==> src/rtl/adc_sample_framer.sv <==
// adc_sample_framer
// Turns the stream of 24-bit SPI words from the ADC into per-channel samples.
// Each DRDY frame starts with a status word (word_sof) whose upper byte must
// match STATUS_ID. It is followed by NUM_CH channel words, which are
// sign-extended to 32 bits and queued in an output FIFO with a ready/valid
// handshake.
//
// Ports
//   system_clock     rising-edge clock
//   reset_n          asynchronous active-low reset
//   word_valid       one-cycle strobe, word_data holds a completed SPI word
//   word_sof         with word_valid: the word is the frame status word
//   word_data[23:0]  received word, MSB first
//   out_valid        FIFO head holds a sample
//   out_ready        consumer accepts the head when out_valid is also high
//   out_channel[1:0] channel index of the head sample
//   out_sample[31:0] head sample, sign-extended
//   out_last         head is the last channel of its frame
//   frame_err_count  saturating count of rejected or truncated frames
//   overflow_count   saturating count of samples dropped on a full FIFO
//   status_word      lower 16 bits of the last accepted status word
module adc_sample_framer #(
  parameter int         NUM_CH     = 4,
  parameter logic [7:0] STATUS_ID  = 8'h22,
  parameter int         FIFO_DEPTH = 8
) (
  input  logic        system_clock,
  input  logic        reset_n,
  input  logic        word_valid,
  input  logic        word_sof,
  input  logic [23:0] word_data,
  output logic        out_valid,
  input  logic        out_ready,
  output logic [1:0]  out_channel,
  output logic [31:0] out_sample,
  output logic        out_last,
  output logic [7:0]  frame_err_count,
  output logic [7:0]  overflow_count,
  output logic [15:0] status_word
);

  localparam int             PW       = (FIFO_DEPTH > 2) ? $clog2(FIFO_DEPTH) : 1;
  localparam int             CW       = PW + 1;
  localparam int             IW       = 35;
  localparam logic [1:0]     LAST_CH  = 2'(NUM_CH - 1);
  localparam logic [CW-1:0]  BODY_MAX = CW'(FIFO_DEPTH - 1);

  typedef enum logic [1:0] {
    ST_IDLE    = 2'd0,
    ST_CHAN    = 2'd1,
    ST_DISCARD = 2'd2
  } state_t;

  function automatic logic [31:0] sign_ext(input logic [23:0] d);
    sign_ext = {{8{d[23]}}, d};
  endfunction

  function automatic logic [7:0] sat_add(input logic [7:0] cnt, input logic [1:0] inc);
    logic [8:0] sum;
    sum = {1'b0, cnt} + {7'b0000000, inc};
    if (sum[8]) sat_add = 8'hFF;
    else        sat_add = sum[7:0];
  endfunction

  state_t           state_r, state_nxt_s;
  logic [1:0]       chan_cnt_r;
  logic             sof_s, id_ok_s;
  logic [1:0]       err_inc_s;
  logic             load_status_s, cnt_clr_s, cnt_inc_s, wr_req_s;

  logic             wr_pend_r;
  logic [IW-1:0]    wr_item_r;

  logic [IW-1:0]    head_r;
  logic             out_valid_r;
  logic [IW-1:0]    body_mem_r [FIFO_DEPTH];
  logic [PW-1:0]    wr_ptr_r, rd_ptr_r;
  logic [CW-1:0]    body_cnt_r;
  logic             pop_s, full_s, push_s, drop_s, body_empty_s;
  logic             head_new_s, head_body_s, body_push_s;

  logic [7:0]       frame_err_r, overflow_r;
  logic [15:0]      status_r;

  assign sof_s   = word_valid & word_sof;
  assign id_ok_s = (word_data[23:16] == STATUS_ID);

  // FSM state register
  always_ff @(posedge system_clock or negedge reset_n) begin
    if (!reset_n) state_r <= ST_IDLE;
    else          state_r <= state_nxt_s;
  end

  // FSM next state: a status word restarts framing from any state
  always_comb begin
    state_nxt_s = state_r;
    case (state_r)
      ST_IDLE, ST_DISCARD: begin
        if (sof_s) state_nxt_s = id_ok_s ? ST_CHAN : ST_DISCARD;
        else       state_nxt_s = state_r;
      end
      ST_CHAN: begin
        if (sof_s)                                  state_nxt_s = id_ok_s ? ST_CHAN : ST_DISCARD;
        else if (word_valid && chan_cnt_r == LAST_CH) state_nxt_s = ST_IDLE;
        else                                        state_nxt_s = ST_CHAN;
      end
      default: state_nxt_s = ST_IDLE;
    endcase
  end

  // FSM outputs; a bad-ID status word truncating a frame costs two errors
  always_comb begin
    err_inc_s     = 2'd0;
    load_status_s = 1'b0;
    cnt_clr_s     = 1'b0;
    cnt_inc_s     = 1'b0;
    wr_req_s      = 1'b0;
    case (state_r)
      ST_IDLE, ST_DISCARD: begin
        if (sof_s && id_ok_s) begin
          load_status_s = 1'b1;
          cnt_clr_s     = 1'b1;
        end else if (sof_s) begin
          err_inc_s = 2'd1;
        end else begin
          err_inc_s = 2'd0;
        end
      end
      ST_CHAN: begin
        if (sof_s && id_ok_s) begin
          err_inc_s     = 2'd1;
          load_status_s = 1'b1;
          cnt_clr_s     = 1'b1;
        end else if (sof_s) begin
          err_inc_s = 2'd2;
        end else if (word_valid) begin
          wr_req_s  = 1'b1;
          cnt_inc_s = 1'b1;
        end else begin
          wr_req_s = 1'b0;
        end
      end
      default: begin
        err_inc_s = 2'd0;
      end
    endcase
  end

  // Channel counter, status capture and the one-cycle write staging register
  always_ff @(posedge system_clock or negedge reset_n) begin
    if (!reset_n) begin
      chan_cnt_r <= 2'd0;
      status_r   <= 16'h0000;
      wr_pend_r  <= 1'b0;
      wr_item_r  <= {IW{1'b0}};
    end else begin
      if (cnt_clr_s)      chan_cnt_r <= 2'd0;
      else if (cnt_inc_s) chan_cnt_r <= chan_cnt_r + 2'd1;
      if (load_status_s)  status_r   <= word_data[15:0];
      wr_pend_r <= wr_req_s;
      if (wr_req_s) wr_item_r <= {chan_cnt_r, sign_ext(word_data), (chan_cnt_r == LAST_CH)};
    end
  end

  // FIFO = head register (drives out_*) + body ring; total capacity FIFO_DEPTH.
  // A pop in the same cycle frees the slot the pending write needs.
  assign pop_s        = out_valid_r & out_ready;
  assign body_empty_s = (body_cnt_r == {CW{1'b0}});
  assign full_s       = out_valid_r & (body_cnt_r == BODY_MAX);
  assign push_s       = wr_pend_r & (~full_s | pop_s);
  assign drop_s       = wr_pend_r & full_s & ~pop_s;
  assign head_new_s   = push_s & (~out_valid_r | (pop_s & body_empty_s));
  assign head_body_s  = pop_s & ~body_empty_s;
  assign body_push_s  = push_s & ~head_new_s;

  // Head register and body bookkeeping
  always_ff @(posedge system_clock or negedge reset_n) begin
    if (!reset_n) begin
      head_r      <= {IW{1'b0}};
      out_valid_r <= 1'b0;
      wr_ptr_r    <= {PW{1'b0}};
      rd_ptr_r    <= {PW{1'b0}};
      body_cnt_r  <= {CW{1'b0}};
    end else begin
      if (head_new_s) begin
        head_r      <= wr_item_r;
        out_valid_r <= 1'b1;
      end else if (head_body_s) begin
        head_r      <= body_mem_r[rd_ptr_r];
        out_valid_r <= 1'b1;
      end else if (pop_s) begin
        out_valid_r <= 1'b0;
      end
      if (body_push_s) wr_ptr_r <= wr_ptr_r + PW'(1'b1);
      if (head_body_s) rd_ptr_r <= rd_ptr_r + PW'(1'b1);
      case ({body_push_s, head_body_s})
        2'b10:   body_cnt_r <= body_cnt_r + CW'(1'b1);
        2'b01:   body_cnt_r <= body_cnt_r - CW'(1'b1);
        default: body_cnt_r <= body_cnt_r;
      endcase
    end
  end

  // Body storage; contents are don't-care until written
  always_ff @(posedge system_clock) begin
    if (body_push_s) body_mem_r[wr_ptr_r] <= wr_item_r;
  end

  // Saturating error and overflow counters
  always_ff @(posedge system_clock or negedge reset_n) begin
    if (!reset_n) begin
      frame_err_r <= 8'h00;
      overflow_r  <= 8'h00;
    end else begin
      frame_err_r <= sat_add(frame_err_r, err_inc_s);
      overflow_r  <= sat_add(overflow_r, {1'b0, drop_s});
    end
  end

  assign out_valid       = out_valid_r;
  assign out_channel     = head_r[34:33];
  assign out_sample      = head_r[32:1];
  assign out_last        = head_r[0];
  assign frame_err_count = frame_err_r;
  assign overflow_count  = overflow_r;
  assign status_word     = status_r;

endmodule

==> config.mk <==
export PLATFORM = ihp-sg13g2
export DESIGN_NAME = adc_sample_framer
export DESIGN_NICKNAME = d
export VERILOG_FILES = /design/src/rtl/adc_sample_framer.sv
export SDC_FILE = /design/constraint.sdc
export NUM_CORES = 1
export LEC_CHECK = 0
export BUFFER_PORTS_ARGS = -buffer_cell sg13g2_buf_4
export CAP_MARGIN = 10
export CORE_MARGIN = 20
export CORE_UTILIZATION = 45
export DETAILED_ROUTE_END_ITERATION = 12
export HOLD_SLACK_MARGIN = 0.03
export REMOVE_ABC_BUFFERS = 1
export SYNTH_ARGS = -nofsm -noshare
export SYNTH_HDL_FRONTEND = slang
export SYNTH_SLANG_ARGS = --single-unit
export TNS_END_PERCENT = 5
==> constraint.sdc <==
create_clock -name system_clock -period 2.65 [get_ports system_clock]
set_input_delay 0.265 -clock system_clock [delete_from_list [all_inputs] [get_ports system_clock]]
set_output_delay 0.265 -clock system_clock [all_outputs]
set_load 0.005 [all_outputs]
==> ihp-sg13g2_excerpts/config.mk <==
# From ihp-sg13g2/config.mk (excerpt)
# A value set with ?= is a default, which the design's own settings replace.
export DONT_USE_CELLS += \
sg13g2_lgcp_1 \
sg13g2_sighold \
sg13g2_slgcp_1 \
sg13g2_dfrbp_2
export IO_PLACER_V ?= Metal2
export IO_PLACER_H ?= Metal3
export MIN_ROUTING_LAYER    ?= Metal2
export MAX_ROUTING_LAYER    ?= Metal5
==> ihp-sg13g2_excerpts/tech.lef <==
# From ihp-sg13g2/lef/sg13g2_tech.lef (excerpt)
LAYER Metal2
  TYPE ROUTING ;
  DIRECTION VERTICAL ;
  PITCH 0.48 ;
  WIDTH 0.20 ;
END Metal2
LAYER Metal3
  TYPE ROUTING ;
  DIRECTION HORIZONTAL ;
  PITCH 0.42 ;
  WIDTH 0.20 ;
END Metal3
LAYER Metal4
  TYPE ROUTING ;
  DIRECTION VERTICAL ;
  PITCH 0.48 ;
  WIDTH 0.20 ;
END Metal4
LAYER Metal5
  TYPE ROUTING ;
  DIRECTION HORIZONTAL ;
  PITCH 0.42 ;
  WIDTH 0.20 ;
END Metal5
# From ihp-sg13g2/lef/sg13g2_stdcell.lef (excerpt)
SITE CoreSite
  CLASS CORE ;
  SIZE 0.48 BY 3.78 ;
END CoreSite
==> ihp-sg13g2_excerpts/setRC.tcl <==
# From ihp-sg13g2/setRC.tcl (excerpt)
# Resistance in kohm and capacitance in pF, per um of wire. Final timing uses extracted values instead.
set_layer_rc -layer Metal2 -resistance 2.53519E-03 -capacitance 1.69121E-04
set_layer_rc -layer Metal3 -resistance 1.54329E-03 -capacitance 1.82832E-04
set_layer_rc -layer Metal4 -resistance 6.31424E-04 -capacitance 1.66454E-04
set_layer_rc -layer Metal5 -resistance 6.84051E-04 -capacitance 8.57431E-05
set_wire_rc -signal -resistance 2.07259E-03 -capacitance 1.73072E-04
set_wire_rc -clock -resistance 2.48603E-03 -capacitance 1.44812E-04
==> ihp-sg13g2_excerpts/cells.lib <==
/* Parts of the Liberty data used for synthesis and timing (excerpt, values as in the source).
   Cells: for some kinds of gate, the type with the most total area after synthesis of the first
   run. Some cells of the worst setup path after synthesis of the first run are included. Delay
   tables are given for some arcs of that path. The other tables are samples, cut to their first
   index points. Everything else is left out. */
/* ihp-sg13g2/lib/sg13g2_stdcell_typ_1p20V_25C.lib */
library (sg13g2_stdcell_typ_1p20V_25C) {
  delay_model : table_lookup;
  capacitive_load_unit (1,pf);
  leakage_power_unit : "1pW";
  time_unit : "1ns";
  voltage_unit : "1V";
  nom_temperature : 25;
  nom_voltage : 1.2;
  operating_conditions (sg13g2_stdcell_typ_1p20V_25C) {
    process : 1;
    temperature : 25;
    voltage : 1.2;
  }
  power_lut_template (POWER_7x7ds1) {
    variable_1 : input_transition_time;
    variable_2 : total_output_net_capacitance;
  }
  lu_table_template (TIMING_DELAY_7x7ds1) {
    variable_1 : input_net_transition;
    variable_2 : total_output_net_capacitance;
  }
  power_lut_template (passive_POWER_7x1ds1) {
    variable_1 : input_transition_time;
  }
  cell (sg13g2_a21oi_1) {
    area : 9.072;
    cell_leakage_power : 114.477;
    pin (Y) {
      direction : "output";
      function : "!((A1*A2)+B1)";
    }
    pin (A1) {
      direction : "input";
      capacitance : 0.00301392;
    }
    pin (A2) {
      direction : "input";
      capacitance : 0.00304949;
    }
    pin (B1) {
      direction : "input";
      capacitance : 0.00287829;
    }
  }
  cell (sg13g2_buf_8) {
    area : 23.5872;
    cell_leakage_power : 692.69;
    pin (X) {
      direction : "output";
      function : "A";
      timing () {
        related_pin : "A";
        timing_sense : positive_unate;
        timing_type : combinational;
        cell_fall (TIMING_DELAY_7x7ds1) {
          index_1 ("0.0186, 0.0966, 0.174, 0.3294, 0.6408, 1.263, 2.5074");
          index_2 ("0.001, 0.1872, 0.312, 0.5184, 0.864, 1.44, 2.4");
          values ( \
            "0.0630408, 0.128584, 0.164302, 0.222447, 0.319423, 0.480942, 0.749679", \
            "0.100198, 0.166951, 0.202729, 0.260967, 0.357986, 0.519298, 0.787991", \
            "0.124937, 0.193854, 0.229647, 0.287936, 0.384826, 0.546217, 0.814808", \
            "0.160674, 0.234479, 0.270332, 0.328381, 0.425315, 0.58644, 0.855168", \
            "0.209615, 0.292884, 0.329405, 0.386781, 0.483137, 0.643491, 0.912004", \
            "0.270826, 0.368124, 0.405768, 0.465241, 0.5607, 0.720198, 0.98756", \
            "0.347584, 0.465706, 0.509064, 0.569767, 0.666411, 0.82741, 1.09411" \
          );
        }
      }
    }
    pin (A) {
      direction : "input";
      capacitance : 0.00856578;
    }
  }
  cell (sg13g2_dfrbpq_1) {
    area : 48.9888;
    cell_leakage_power : 510.516;
    pin (Q) {
      direction : "output";
      function : "IQ";
    }
    pin (CLK) {
      direction : "input";
      capacitance : 0.00276968;
      internal_power () {
        rise_power (passive_POWER_7x1ds1) {
          index_1 ("0.0186, 0.0966, 0.174");
          values ( \
            "0.0110468, 0.0106605, 0.0106869" \
          );
        }
      }
    }
    pin (D) {
      direction : "input";
      capacitance : 0.00141962;
    }
    pin (RESET_B) {
      direction : "input";
      capacitance : 0.00508666;
    }
    ff (IQ,IQN) {
      clear : "RESET_B'";
      clocked_on : "CLK";
      next_state : "D";
    }
  }
  cell (sg13g2_mux2_1) {
    area : 18.144;
    cell_leakage_power : 246.339;
    pin (X) {
      direction : "output";
      function : "(!S*A0)+(S*A1)";
      internal_power () {
        related_pin : "S";
        rise_power (POWER_7x7ds1) {
          index_1 ("0.0186, 0.0966");
          index_2 ("0.001, 0.0234");
          values ( \
            "0.00907677, 0.00945737", \
            "0.00898543, 0.00934673" \
          );
        }
      }
    }
    pin (A0) {
      direction : "input";
      capacitance : 0.00278055;
    }
    pin (A1) {
      direction : "input";
      capacitance : 0.00288461;
    }
    pin (S) {
      direction : "input";
      capacitance : 0.00505031;
    }
  }
  cell (sg13g2_nor4_2) {
    area : 21.7728;
    pin (Y) {
      direction : "output";
      function : "!(A+B+C+D)";
      timing () {
        related_pin : "B";
        timing_sense : negative_unate;
        timing_type : combinational;
        cell_fall (TIMING_DELAY_7x7ds1) {
          index_1 ("0.0186, 0.0966, 0.174, 0.3294, 0.6408, 1.263, 2.5074");
          index_2 ("0.001, 0.0468, 0.078, 0.1296, 0.216, 0.36, 0.6");
          values ( \
            "0.028477, 0.0832335, 0.11843, 0.176094, 0.272404, 0.431911, 0.697676", \
            "0.0602531, 0.130685, 0.167733, 0.226123, 0.322255, 0.481884, 0.747761", \
            "0.0791979, 0.167678, 0.210402, 0.273212, 0.371287, 0.531, 0.796715", \
            "0.105038, 0.224296, 0.277721, 0.353079, 0.462054, 0.627337, 0.894079", \
            "0.139301, 0.306882, 0.380003, 0.477887, 0.613132, 0.804053, 1.08736", \
            "0.180676, 0.422339, 0.525654, 0.660661, 0.842852, 1.08615, 1.4235", \
            "0.22512, 0.567489, 0.719899, 0.916902, 1.16986, 1.50646, 1.94619" \
          );
        }
      }
    }
    pin (A) {
      direction : "input";
      capacitance : 0.00575888;
    }
    pin (B) {
      direction : "input";
      capacitance : 0.00571716;
    }
    pin (C) {
      direction : "input";
      capacitance : 0.00567206;
    }
    pin (D) {
      direction : "input";
      capacitance : 0.00553397;
    }
  }
  cell (sg13g2_o21ai_1) {
    area : 9.072;
    cell_leakage_power : 126.64;
    pin (Y) {
      direction : "output";
      function : "!((A1+A2)*B1)";
    }
    pin (A1) {
      direction : "input";
      capacitance : 0.00337155;
    }
    pin (A2) {
      direction : "input";
      capacitance : 0.0033406;
    }
    pin (B1) {
      direction : "input";
      capacitance : 0.00320963;
    }
  }
}
## Cells and area after synthesis of the first run, for the excerpt's cell types

Cells by type:

| cell type | number | area (um2) |
|---|---|---|
| dfrbpq_1 | 318 | 15578.4 |
| mux2_1 | 253 | 4590.4 |
| buf_8 | 18 | 424.6 |
| o21ai_1 | 40 | 362.9 |
| a21oi_1 | 38 | 344.7 |
| nor4_2 | 5 | 108.9 |
| other types (30) | 324 | 4968.5 |
| all cells | 996 | 26378.5 |

## Cell delays on the worst setup path before layout of the first run

OpenSTA, ideal clock, no wires.

- Kind: register -> register
- Clock arrival at the launching flip-flop: 0.0000 ns

Arc by arc:

| cell type | pins | transitions | slew at the input (ns) | load capacitance (pF) | arc delay (ns) |
|---|---|---|---|---|---|
| dfrbpq_1 | CLK to Q | rise to rise | 0.0000 | 0.0173 | 0.1948 |
| buf_16 | A to X | rise to rise | 0.0798 | 0.0286 | 0.0911 |
| nor4_2 | B to Y | rise to fall | 0.0239 | 0.0108 | 0.0426 |
| and2_2 | B to X | fall to fall | 0.0442 | 0.0082 | 0.0978 |
| or3_1 | B to X | fall to fall | 0.0295 | 0.0084 | 0.1569 |
| buf_8 | A to X | fall to fall | 0.0508 | 0.0220 | 0.0858 |
| or4_2 | D to X | fall to fall | 0.0249 | 0.0084 | 0.2060 |
| buf_8 | A to X | fall to fall | 0.0612 | 0.0686 | 0.1074 |
| buf_16 | A to X | fall to fall | 0.0420 | 0.0500 | 0.0830 |
| mux2_1 | S to X | fall to rise | 0.0260 | 0.0014 | 0.1200 |

- Data arrival time: 1.1854 ns
- Data required time: 2.5322 ns
- Slack: 1.3468 ns

==> results of run 1 <==
layout by cell type (no fill, tap or decap), types with 5 or more instances in the layout:
cell type / Yosys / layout
mux4_1: 54 / 54
nor4_2: 5 / 5
buf_16: 8 / 40
tiehi: 1 / 216
inv_1: 16 / 16
and2_1: 5 / 5
nor2_1: 12 / 12
nand2b_1: 6 / 6
o21ai_1: 40 / 40
xnor2_1: 10 / 10
buf_1: 53 / 101
nand2_1: 20 / 20
mux2_1: 253 / 253
dfrbpq_1: 318 / 318
buf_8: 18 / 9
nand3_1: 5 / 5
buf_4: 6 / 99
nor2b_1: 30 / 30
a22oi_1: 29 / 29
mux2_2: 14 / 14
a21oi_1: 38 / 38
buf_2: 18 / 16
nor3_1: 9 / 9
where the power goes:
group	total, W	internal [W]	switching [W]
registers	0.00683	0.00669	0.000133
clock network	0.00379	0.00244	0.00135
logic	0.00171	0.00107	0.000639
total	0.0123	0.0102	0.00212
per-layer routing:
metal | track usage [%] | vias to the layer above | routed length (microns)
Metal2 | 16.27 | 3673 | 22300
Metal3 | 12.59 | 51 | 20960
Metal1 | - | 4454 | -
Metal4 | 0 | 0 | 324
Metal5 | 0 | - | 0
cells by family (layout without fill, tap and decap cells):
logic type      Yosys count  in the layout  synth area share [%]
buf+inv                 119            282                 5.723
xor+xnor                 11             11                0.6053
other cells               1            216               0.02751
flops                   318            318                 59.06
simple gates            116            116                 4.306
mux                     321            321                 26.26
compound gates          110            110                 4.020
how the worst min path moves through the flow:
stage | slack, ns | startpoint | endpoint
after floorplan | 0.26 | body_cnt_r[3] | body_cnt_r[3]
after global placement | 0.29 | body_cnt_r[3] | body_cnt_r[3]
after detailed placement | 0.30 | body_cnt_r[3] | body_cnt_r[3]
after CTS | 0.11 | word_data[0] | status_word[0]
after global routing | 0.10 | word_data[14] | wr_item_r[15]
final | 0.15 | word_data[14] | wr_item_r[15]
metrics by stage:
step	setup WS [ns]	instance area [sq um]
3_3_place_gp	0.7218	28830
2_1_floorplan	0.1063	26520
3_5_place_dp	0.6922	28830
5_1_grt	0.5839	30870
4_1_cts	0.7335	30870
6_report	0.7352	30870
layout make-up:
cell class                      count  area [sq um]  share of cell area (%)
Timing Repair Buffer              216          2315                   7.501
Multi-Input combinational cell    558          9284                   30.08
Tie cell                          216          1568                   5.079
Clock inverter                      1         7.258                 0.02351
Sequential cell                   318         15580                   50.47
Inverter                           16         87.09                  0.2822
Clock buffer                       49          2027                   6.566
flip-flops by register name (all words and copies together) (netlist names), 3 cells and up:
| register | cells |
|---|---|
| status_word | 16 |
| body_cnt_r | 4 |
| rd_ptr_r | 3 |
| wr_item_r | 27 |
| overflow_count | 8 |
| wr_ptr_r | 3 |
| frame_err_count | 8 |
| head_r | 27 |
| body_mem_r | 216 |
==> flow_summary.toml, run 1 <==
[setup_path]
cp.required_ns = 2.84
path_buf_inv = 1
max_stage_delay_ns = 0.64
rr_startpoint = "body_cnt_r[0]"
cp_top_family = "simple AND/OR/NAND/NOR gates"
crit_path_end = "body_mem_r[7][3]"
cp-start-kind = "register"
r2r_cells = 6
critical_path_class = "reg2reg"
slowest_stage = "nand4_1"
rrSetupSlack_ns = 0.74
crit_fanout = 8
crit_start = "body_cnt_r[0]"
arrival_ns = 2.10
crit_path_end_kind = "register"
r2r-end = "body_mem_r[7][3]"
path_cells = "nor4_2 -> and2_2 -> nor3_2 -> nand4_1 -> buf_2 -> mux2_2"
cp.depth = 6

[route]
firstDrtPassIters = 4
drc_errors = 0
wl_microns = 43580
via_count = 8178
ant_nets = 0
vias_per_cell = 5.952
drt_iter0_markers = 291
wl_per_cell_microns = 31.72

[clock_tree]
cts_root_buf = "buf_8"
clockBufferDepth = 3
htreeDepth = 3
numCtsBuffers = 49
cts_resized = 0
clk_latency_ns = 0.31
hold_buffers = 0
clock_sinks = 318
clk_pin_slew_ns = 0.02
cts_setup_buffers = 0
tritoncts = "done"

[timing]
tns_ns = 0
grt_setup_unrepaired = "false"
final_hold_viol_count = 0
drv_slew = 0
clock_skew_ns = 0.01165
drv_fanout = 0
worst_pin_slew_ns = 0.9199
setup_viol = 0
fmaxAchievable_mhz = 522.3
hold_ws_ns = 0.1458
relSlewSlack_pct = 63.31
finalCritPeriodShare_pct = 72.25
period_minus_slack_ns = 1.915

[cells_and_area]
drive_gt1_share_pct = 14.12
final_cell_count_no_fill = 1374
nets = 1404
fill_cells = 2885
post-route-util_pct = 53.58
n_antenna_cell = 0
syn_to_final_growth_pct = 17.01

[yosys]
synthCells = 996
synth_ff_type = "dfrbpq_1"
synth_top_cell_area_share_pct = 59.06
netlist_top_cells_count = "318 x dfrbpq_1, 253 x mux2_1, 54 x mux4_1, 53 x buf_1, 40 x o21ai_1"
avgSynthCellArea_sq_um = 26.49
ys_ff_latch = 318
ys_types = 36
synth_area_sq_um = 26380
synth_top_area_cell = "dfrbpq_1"
synth_area_leaders = "dfrbpq_1 59%, mux2_1 17%, mux4_1 7.8%"
synth_most_common_cell = "dfrbpq_1"
synth_seq_area_share_pct = 59.06
ys.warnings.count = 1

[pwr]
power_leakage_nw = 1897
powerDensity_nw_per_um2 = 399.5
peakVddDrop_v = 0.004312
power.total_w = 0.01233

[min_path]
min_path_type = "in2reg"
whs_path_depth = 2

[global_route]
grt_pass1_wl_microns = 66420
grt-ovfl-total = 0
antenna_found_initial = 0
grt_pass1_vias = 9111
grt_usage_pct = 7.130
grt_max_degree = 9

[floorplan]
dieArea_sq_um = 79590
nWellTaps = 0
fp.dieW_microns = 282.1
start_util_pct = 45.79
num_rows = 63
core_region_area_sq_um = 57610
pin_count = 97
die_h_microns = 282.1

[placement]
placed_cells = 1324
io_buffers = 96
dp_hpwl_microns = 32720
gp_congestion = 0.5341

[run]
max_cap_violations = 0

[outcome]
status = "complete, no violations"
(Power assumes the default switching activity.)
==> run 2, diff against run 1 <==
- PLACE_DENSITY: unset -> 0.67
- clock period: 2.65 -> 1.6 ns (I/O delays scaled with it)
==> flow_summary.toml, run 2 (synthesis gave the netlist of run 1 again) <==
[cells_and_area]
drive_gt1_share_pct = 16.03
regMostFlops = "body_mem_r"
nets = 1465
n_antenna_cell = 0
reg.largest.list = "body_mem_r (216), head_r (27), wr_item_r (27)"
final_cell_mix = "318 x dfrbpq_1, 253 x mux2_1, 216 x tiehi"
final_common_cell = "dfrbpq_1"
syn_to_final_growth_pct = 20.61
final_cell_count_no_fill = 1435
largest_reg_flops = 216

[timing]
setup_viol = 0
tns_ns = 0
period_minus_slack_ns = 1.478
fmaxAchievable_mhz = 676.6
finalCritPeriodShare_pct = 92.38
clock_skew_ns = 0.01124
worst_pin_slew_ns = 0.2988
relSlewSlack_pct = 88.08
grt_setup_unrepaired = "false"
drv_slew = 0
drv_fanout = 0
final_hold_viol_count = 0

[setup_path]
rr_startpoint = "body_cnt_r[1]"
crit_path_end_kind = "register"
slowest_stage = "dlygate4sd3_1"
max_stage_delay_ns = 0.36
critical_path_class = "in2reg"
arrival_ns = 1.67
path_cells = "dlygate4sd3_1 -> buf_4 -> nor4_2 -> nand3_1 -> buf_1 -> a22oi_1 -> buf_1 -> nor3_1 -> mux2_1"
crit_fanout = 7
cp.required_ns = 1.79
path_common_cell = "buf_1"
crit_start = "word_data[23]"
cp-start-kind = "input pin"

[route]
drc_errors = 0
wl_per_cell_microns = 30.90
drt_iter0_markers = 277
via_count = 8376
ant_nets = 0
vias_per_cell = 5.837
firstDrtPassIters = 4
wl_microns = 44350

[pwr]
peakVddDrop_v = 0.007782
p_int_w = 0.01706
switching_share_pct = 17.24
p_sw_w = 0.003554
pwr-share-seq_pct = 54.9
power_frac_comb_pct = 14.7
powerDensity_nw_per_um2 = 648.1
power_leakage_nw = 1861
power.total_w = 0.02062
clock_power_share_pct = 30.4

[floorplan]
die_h_microns = 282.1
fp.dieW_microns = 282.1
nWellTaps = 0
start_util_pct = 45.79
core_region_area_sq_um = 57610
dieArea_sq_um = 79590
pin_count = 97
num_rows = 63

[global_route]
grt_max_degree = 9
grt-ovfl-total = 0
grt_usage_pct = 7.348
grt_pass1_vias = 9391
grt_pass1_wl_microns = 68810
antenna_found_initial = 0

[run]
max_cap_violations = 0

[clock_tree]
clk_latency_ns = 0.31
clock_sinks = 318
clk_pin_slew_ns = 0.03
tritoncts = "done"
htreeDepth = 3
cts_root_buf = "buf_8"
clockBufferDepth = 3
cts_setup_buffers = 0
numCtsBuffers = 49

[min_path]
worstHoldStart = "word_data[12]"
min_path_type = "in2reg"

[placement]
dp_hpwl_microns = 33430
io_buffers = 96
gp_congestion = 0.5237
placed_cells = 1362

[outcome]
status = "complete, no violations"
run 2: layer usage:
layer / share of wire (%) / vias up / wire, microns / global-route usage (%)
Metal1: - / 4568 / - / -
Metal2: 53 / 3769 / 23560 / 17.56
Metal3: 46 / 39 / 20560 / 12.35
Metal5: 0 / - / 0 / 0
Metal4: 0.52 / 0 / 231 / 0
run 2: final cells by class:
class	count	area (sq um)
clock inverters	1	7.258
flip-flops and latches	318	15580
fillers	2821	25800
inverters	16	87.09
multi-input cells	558	9284
clock buffers	49	2027
tie cells	216	1568
repair buffers	277	3264
run 2: final timing paths:
check	endpoint	slack, ns	depth (start not counted)
setup / recovery	frame_err_count[6]	0.12	9
hold / removal	status_word[12]	0.07	2
setup reg to reg	body_mem_r[0][6]	0.13	6
hold reg to reg	body_cnt_r[3]	0.29	2
max in group asynchronous	status_word[12]	0.99	3
min in group asynchronous	state_r[1]	0.09	1
run 2: timing repair:
item | 4_1_cts | 5_1_grt
hold buffers | 20 | 3
endpoints found under the setup margin | 0 | 12
endpoints found under the hold margin | 30 | 4
gates resized for setup | 0 | 2
run 2: power by group through the flow:
stage | Clock (W) | Sequential, W | Combinational, W
2_1_floorplan | 0 | 0.0117 | 0.00214
3_3_place_gp | 0 | 0.0114 | 0.00299
3_5_place_dp | 0 | 0.0114 | 0.00302
4_1_cts | 0.00633 | 0.0113 | 0.00305
5_1_grt | 0.00660 | 0.0114 | 0.00322
6_report | 0.00627 | 0.0113 | 0.00304
run 2: stage by stage:
stage               cell area (sq um)  hold WS, ns  utilization, %  setup WS, ns
floorplan                       26520       0.2570               -       -0.9437
CTS                             31760      0.03028           55.13       0.06729
finish                          31820      0.07074           55.22        0.1220
global placement                29400       0.2838           51.04        0.1196
detailed placement              29400       0.2827           51.04       0.07855
global route                    31820      0.04263           55.22      0.005337
run 2: critical path: cells and delay by family:
kind | cells | cell delay (ns)
buf+inv | 4 | 0.75
mux | 1 | 0.14
simple gates | 3 | 0.51
compound gates | 1 | 0.09
==> run 3, diff against run 2 <==
- ABC_AREA: unset -> 0
- PLACE_DENSITY: 0.67 -> unset
- PLACE_DENSITY_LB_ADDON: unset -> 0.12
==> flow_summary.toml, run 3 (synthesis gave the netlist of run 1 again) <==
[outcome]
status = "complete, no violations"

[setup_path]
rr_startpoint = "body_cnt_r[0]"
crit_path_end = "frame_err_count[6]"
cp_top_family = "buffers and inverters"
path_buf_inv = 3
cp-start-kind = "input pin"
critical_path_class = "in2reg"
slowest_stage = "dlygate4sd3_1"
arrival_ns = 1.70
r2r_cells = 6
cp.depth = 8
max_stage_delay_ns = 0.36
cp.required_ns = 1.79
crit_path_end_kind = "register"
r2r-end = "body_mem_r[0][3]"
rrSetupSlack_ns = 0.11
path_cells = "dlygate4sd3_1 -> buf_4 -> nor4_2 -> nand3_1 -> buf_1 -> a22oi_1 -> nor3_1 -> mux2_1"
crit_start = "word_data[23]"
crit_fanout = 7

[route]
firstDrtPassIters = 4
vias_per_cell = 5.920
drt_iter0_markers = 217
wl_per_cell_microns = 32.14
via_count = 8407
drc_errors = 0
wl_microns = 45640
ant_nets = 0

[pwr]
p_sw_w = 0.003589
powerDensity_nw_per_um2 = 649.5
clock_power_share_pct = 30.6
switching_share_pct = 17.44
power_leakage_nw = 1857
peakVddDrop_v = 0.01092
power_frac_comb_pct = 14.5
pwr-share-seq_pct = 54.9
p_int_w = 0.01698

[cells_and_area]
fin_area_sq_um = 31680
final_cell_mix = "318 x dfrbpq_1, 253 x mux2_1, 216 x tiehi"
fill_cells = 2891
nets = 1450
final_cell_count_no_fill = 1420
largest_reg_flops = 216
drive_gt1_share_pct = 16.48
final_common_cell = "dfrbpq_1"
reg.largest.list = "body_mem_r (216), head_r (27), wr_item_r (27)"
syn_to_final_growth_pct = 20.09
regMostFlops = "body_mem_r"
n_antenna_cell = 0

[timing]
setup_viol = 0
drv_slew = 0
drv_fanout = 0
relSlewSlack_pct = 86.88
final_hold_viol_count = 0
clock_skew_ns = 0.01021
grt_setup_unrepaired = "true"
fmaxAchievable_mhz = 661.9
finalCritPeriodShare_pct = 94.43
period_minus_slack_ns = 1.511
worst_pin_slew_ns = 0.3289
tns_ns = 0

[global_route]
grt-ovfl-total = 0
grt_usage_pct = 7.502
grt_pass1_wl_microns = 69560
antenna_found_initial = 0
grt_pass1_vias = 9288
grt_max_degree = 9

[clock_tree]
htreeDepth = 3
clk_latency_ns = 0.31
cts_root_buf = "buf_8"
tritoncts = "done"
clock_sinks = 318
clk_pin_slew_ns = 0.03
numCtsBuffers = 49
clockBufferDepth = 3

[floorplan]
start_util_pct = 45.79
core_region_area_sq_um = 57610
pin_count = 97
dieArea_sq_um = 79590
nWellTaps = 0
die_h_microns = 282.1
fp.dieW_microns = 282.1
num_rows = 63

[min_path]
min_path_type = "in2async"

[placement]
placed_area_sq_um = 29240
dp_hpwl_microns = 33970
io_buffers = 96
gp_congestion = 0.5301
placed_cells = 1346

[run]
max_cap_violations = 0
run 3: cell types whose count changed in the layout (fill, tap and decap cells not counted):
cell	delta
buf_1	-20
buf_8	-3
dlygate4sd3_1	+1
buf_2	+7
run 3: worst min-delay path by stage:
| stage | endpoint |
|---|---|
| finish | frame_err_count[4] |
| global route | frame_err_count[4] |
| CTS | wr_item_r[20] |
| detailed placement | body_cnt_r[3] |
| global placement | body_cnt_r[3] |
| floorplan | body_cnt_r[0] |
run 3: stage by stage:
stage	setup slack (ns)	hold slack, ns	total power (W)	util (%)
finish	0.08909	0.08261	0.02057	54.99
global route	-0.04685	0.05453	0.02111	54.99
detailed placement	0.04704	0.2913	0.01434	50.76
CTS	0.001399	0.03516	0.02066	54.83
global placement	0.1119	0.2854	0.01434	50.76
floorplan	-0.9437	0.2570	0.01388	-
run 3: layout make-up:
cell class	count	area (sq um)	area share [%]
clock buffers	49	2027	6.397
repair buffers	262	3128	9.874
flip-flops and latches	318	15580	49.18
clock inverters	1	7.258	0.02291
inverters	16	87.09	0.2749
tie cells	216	1568	4.948
multi-input cells	558	9284	29.31
run 3: power groups by stage:
| stage | combinational (W) | clock, W | sequential [W] |
|---|---|---|---|
| final | 0.00297 | 0.00630 | 0.0113 |
| after CTS | 0.00299 | 0.00637 | 0.0113 |
| after global placement | 0.00296 | 0 | 0.0114 |
| after detailed placement | 0.00295 | 0 | 0.0114 |
| after global routing | 0.00313 | 0.00666 | 0.0113 |
| after floorplan | 0.00214 | 0 | 0.0117 |
run 3: what timing repair did:
| item | 4_1_cts | 5_1_grt |
|---|---|---|
| gates resized for setup | 0 | 3 |
| setup buffers | 0 | 0 |
| hold buffers | 19 | 5 |
| hold endpoints to repair | 31 | 6 |
| endpoints found under the setup margin | 0 | 23 |
run 3: routing by layer:
| layer | track usage (%) | routed length, microns | share of wire (%) | up-vias |
|---|---|---|---|---|
| Metal1 | - | - | - | 4535 |
| Metal2 | 17.44 | 23430 | 51 | 3800 |
| Metal3 | 12.99 | 21910 | 48 | 72 |
| Metal4 | 0 | 300 | 0.66 | 0 |
| Metal5 | 0 | 0 | 0 | - |
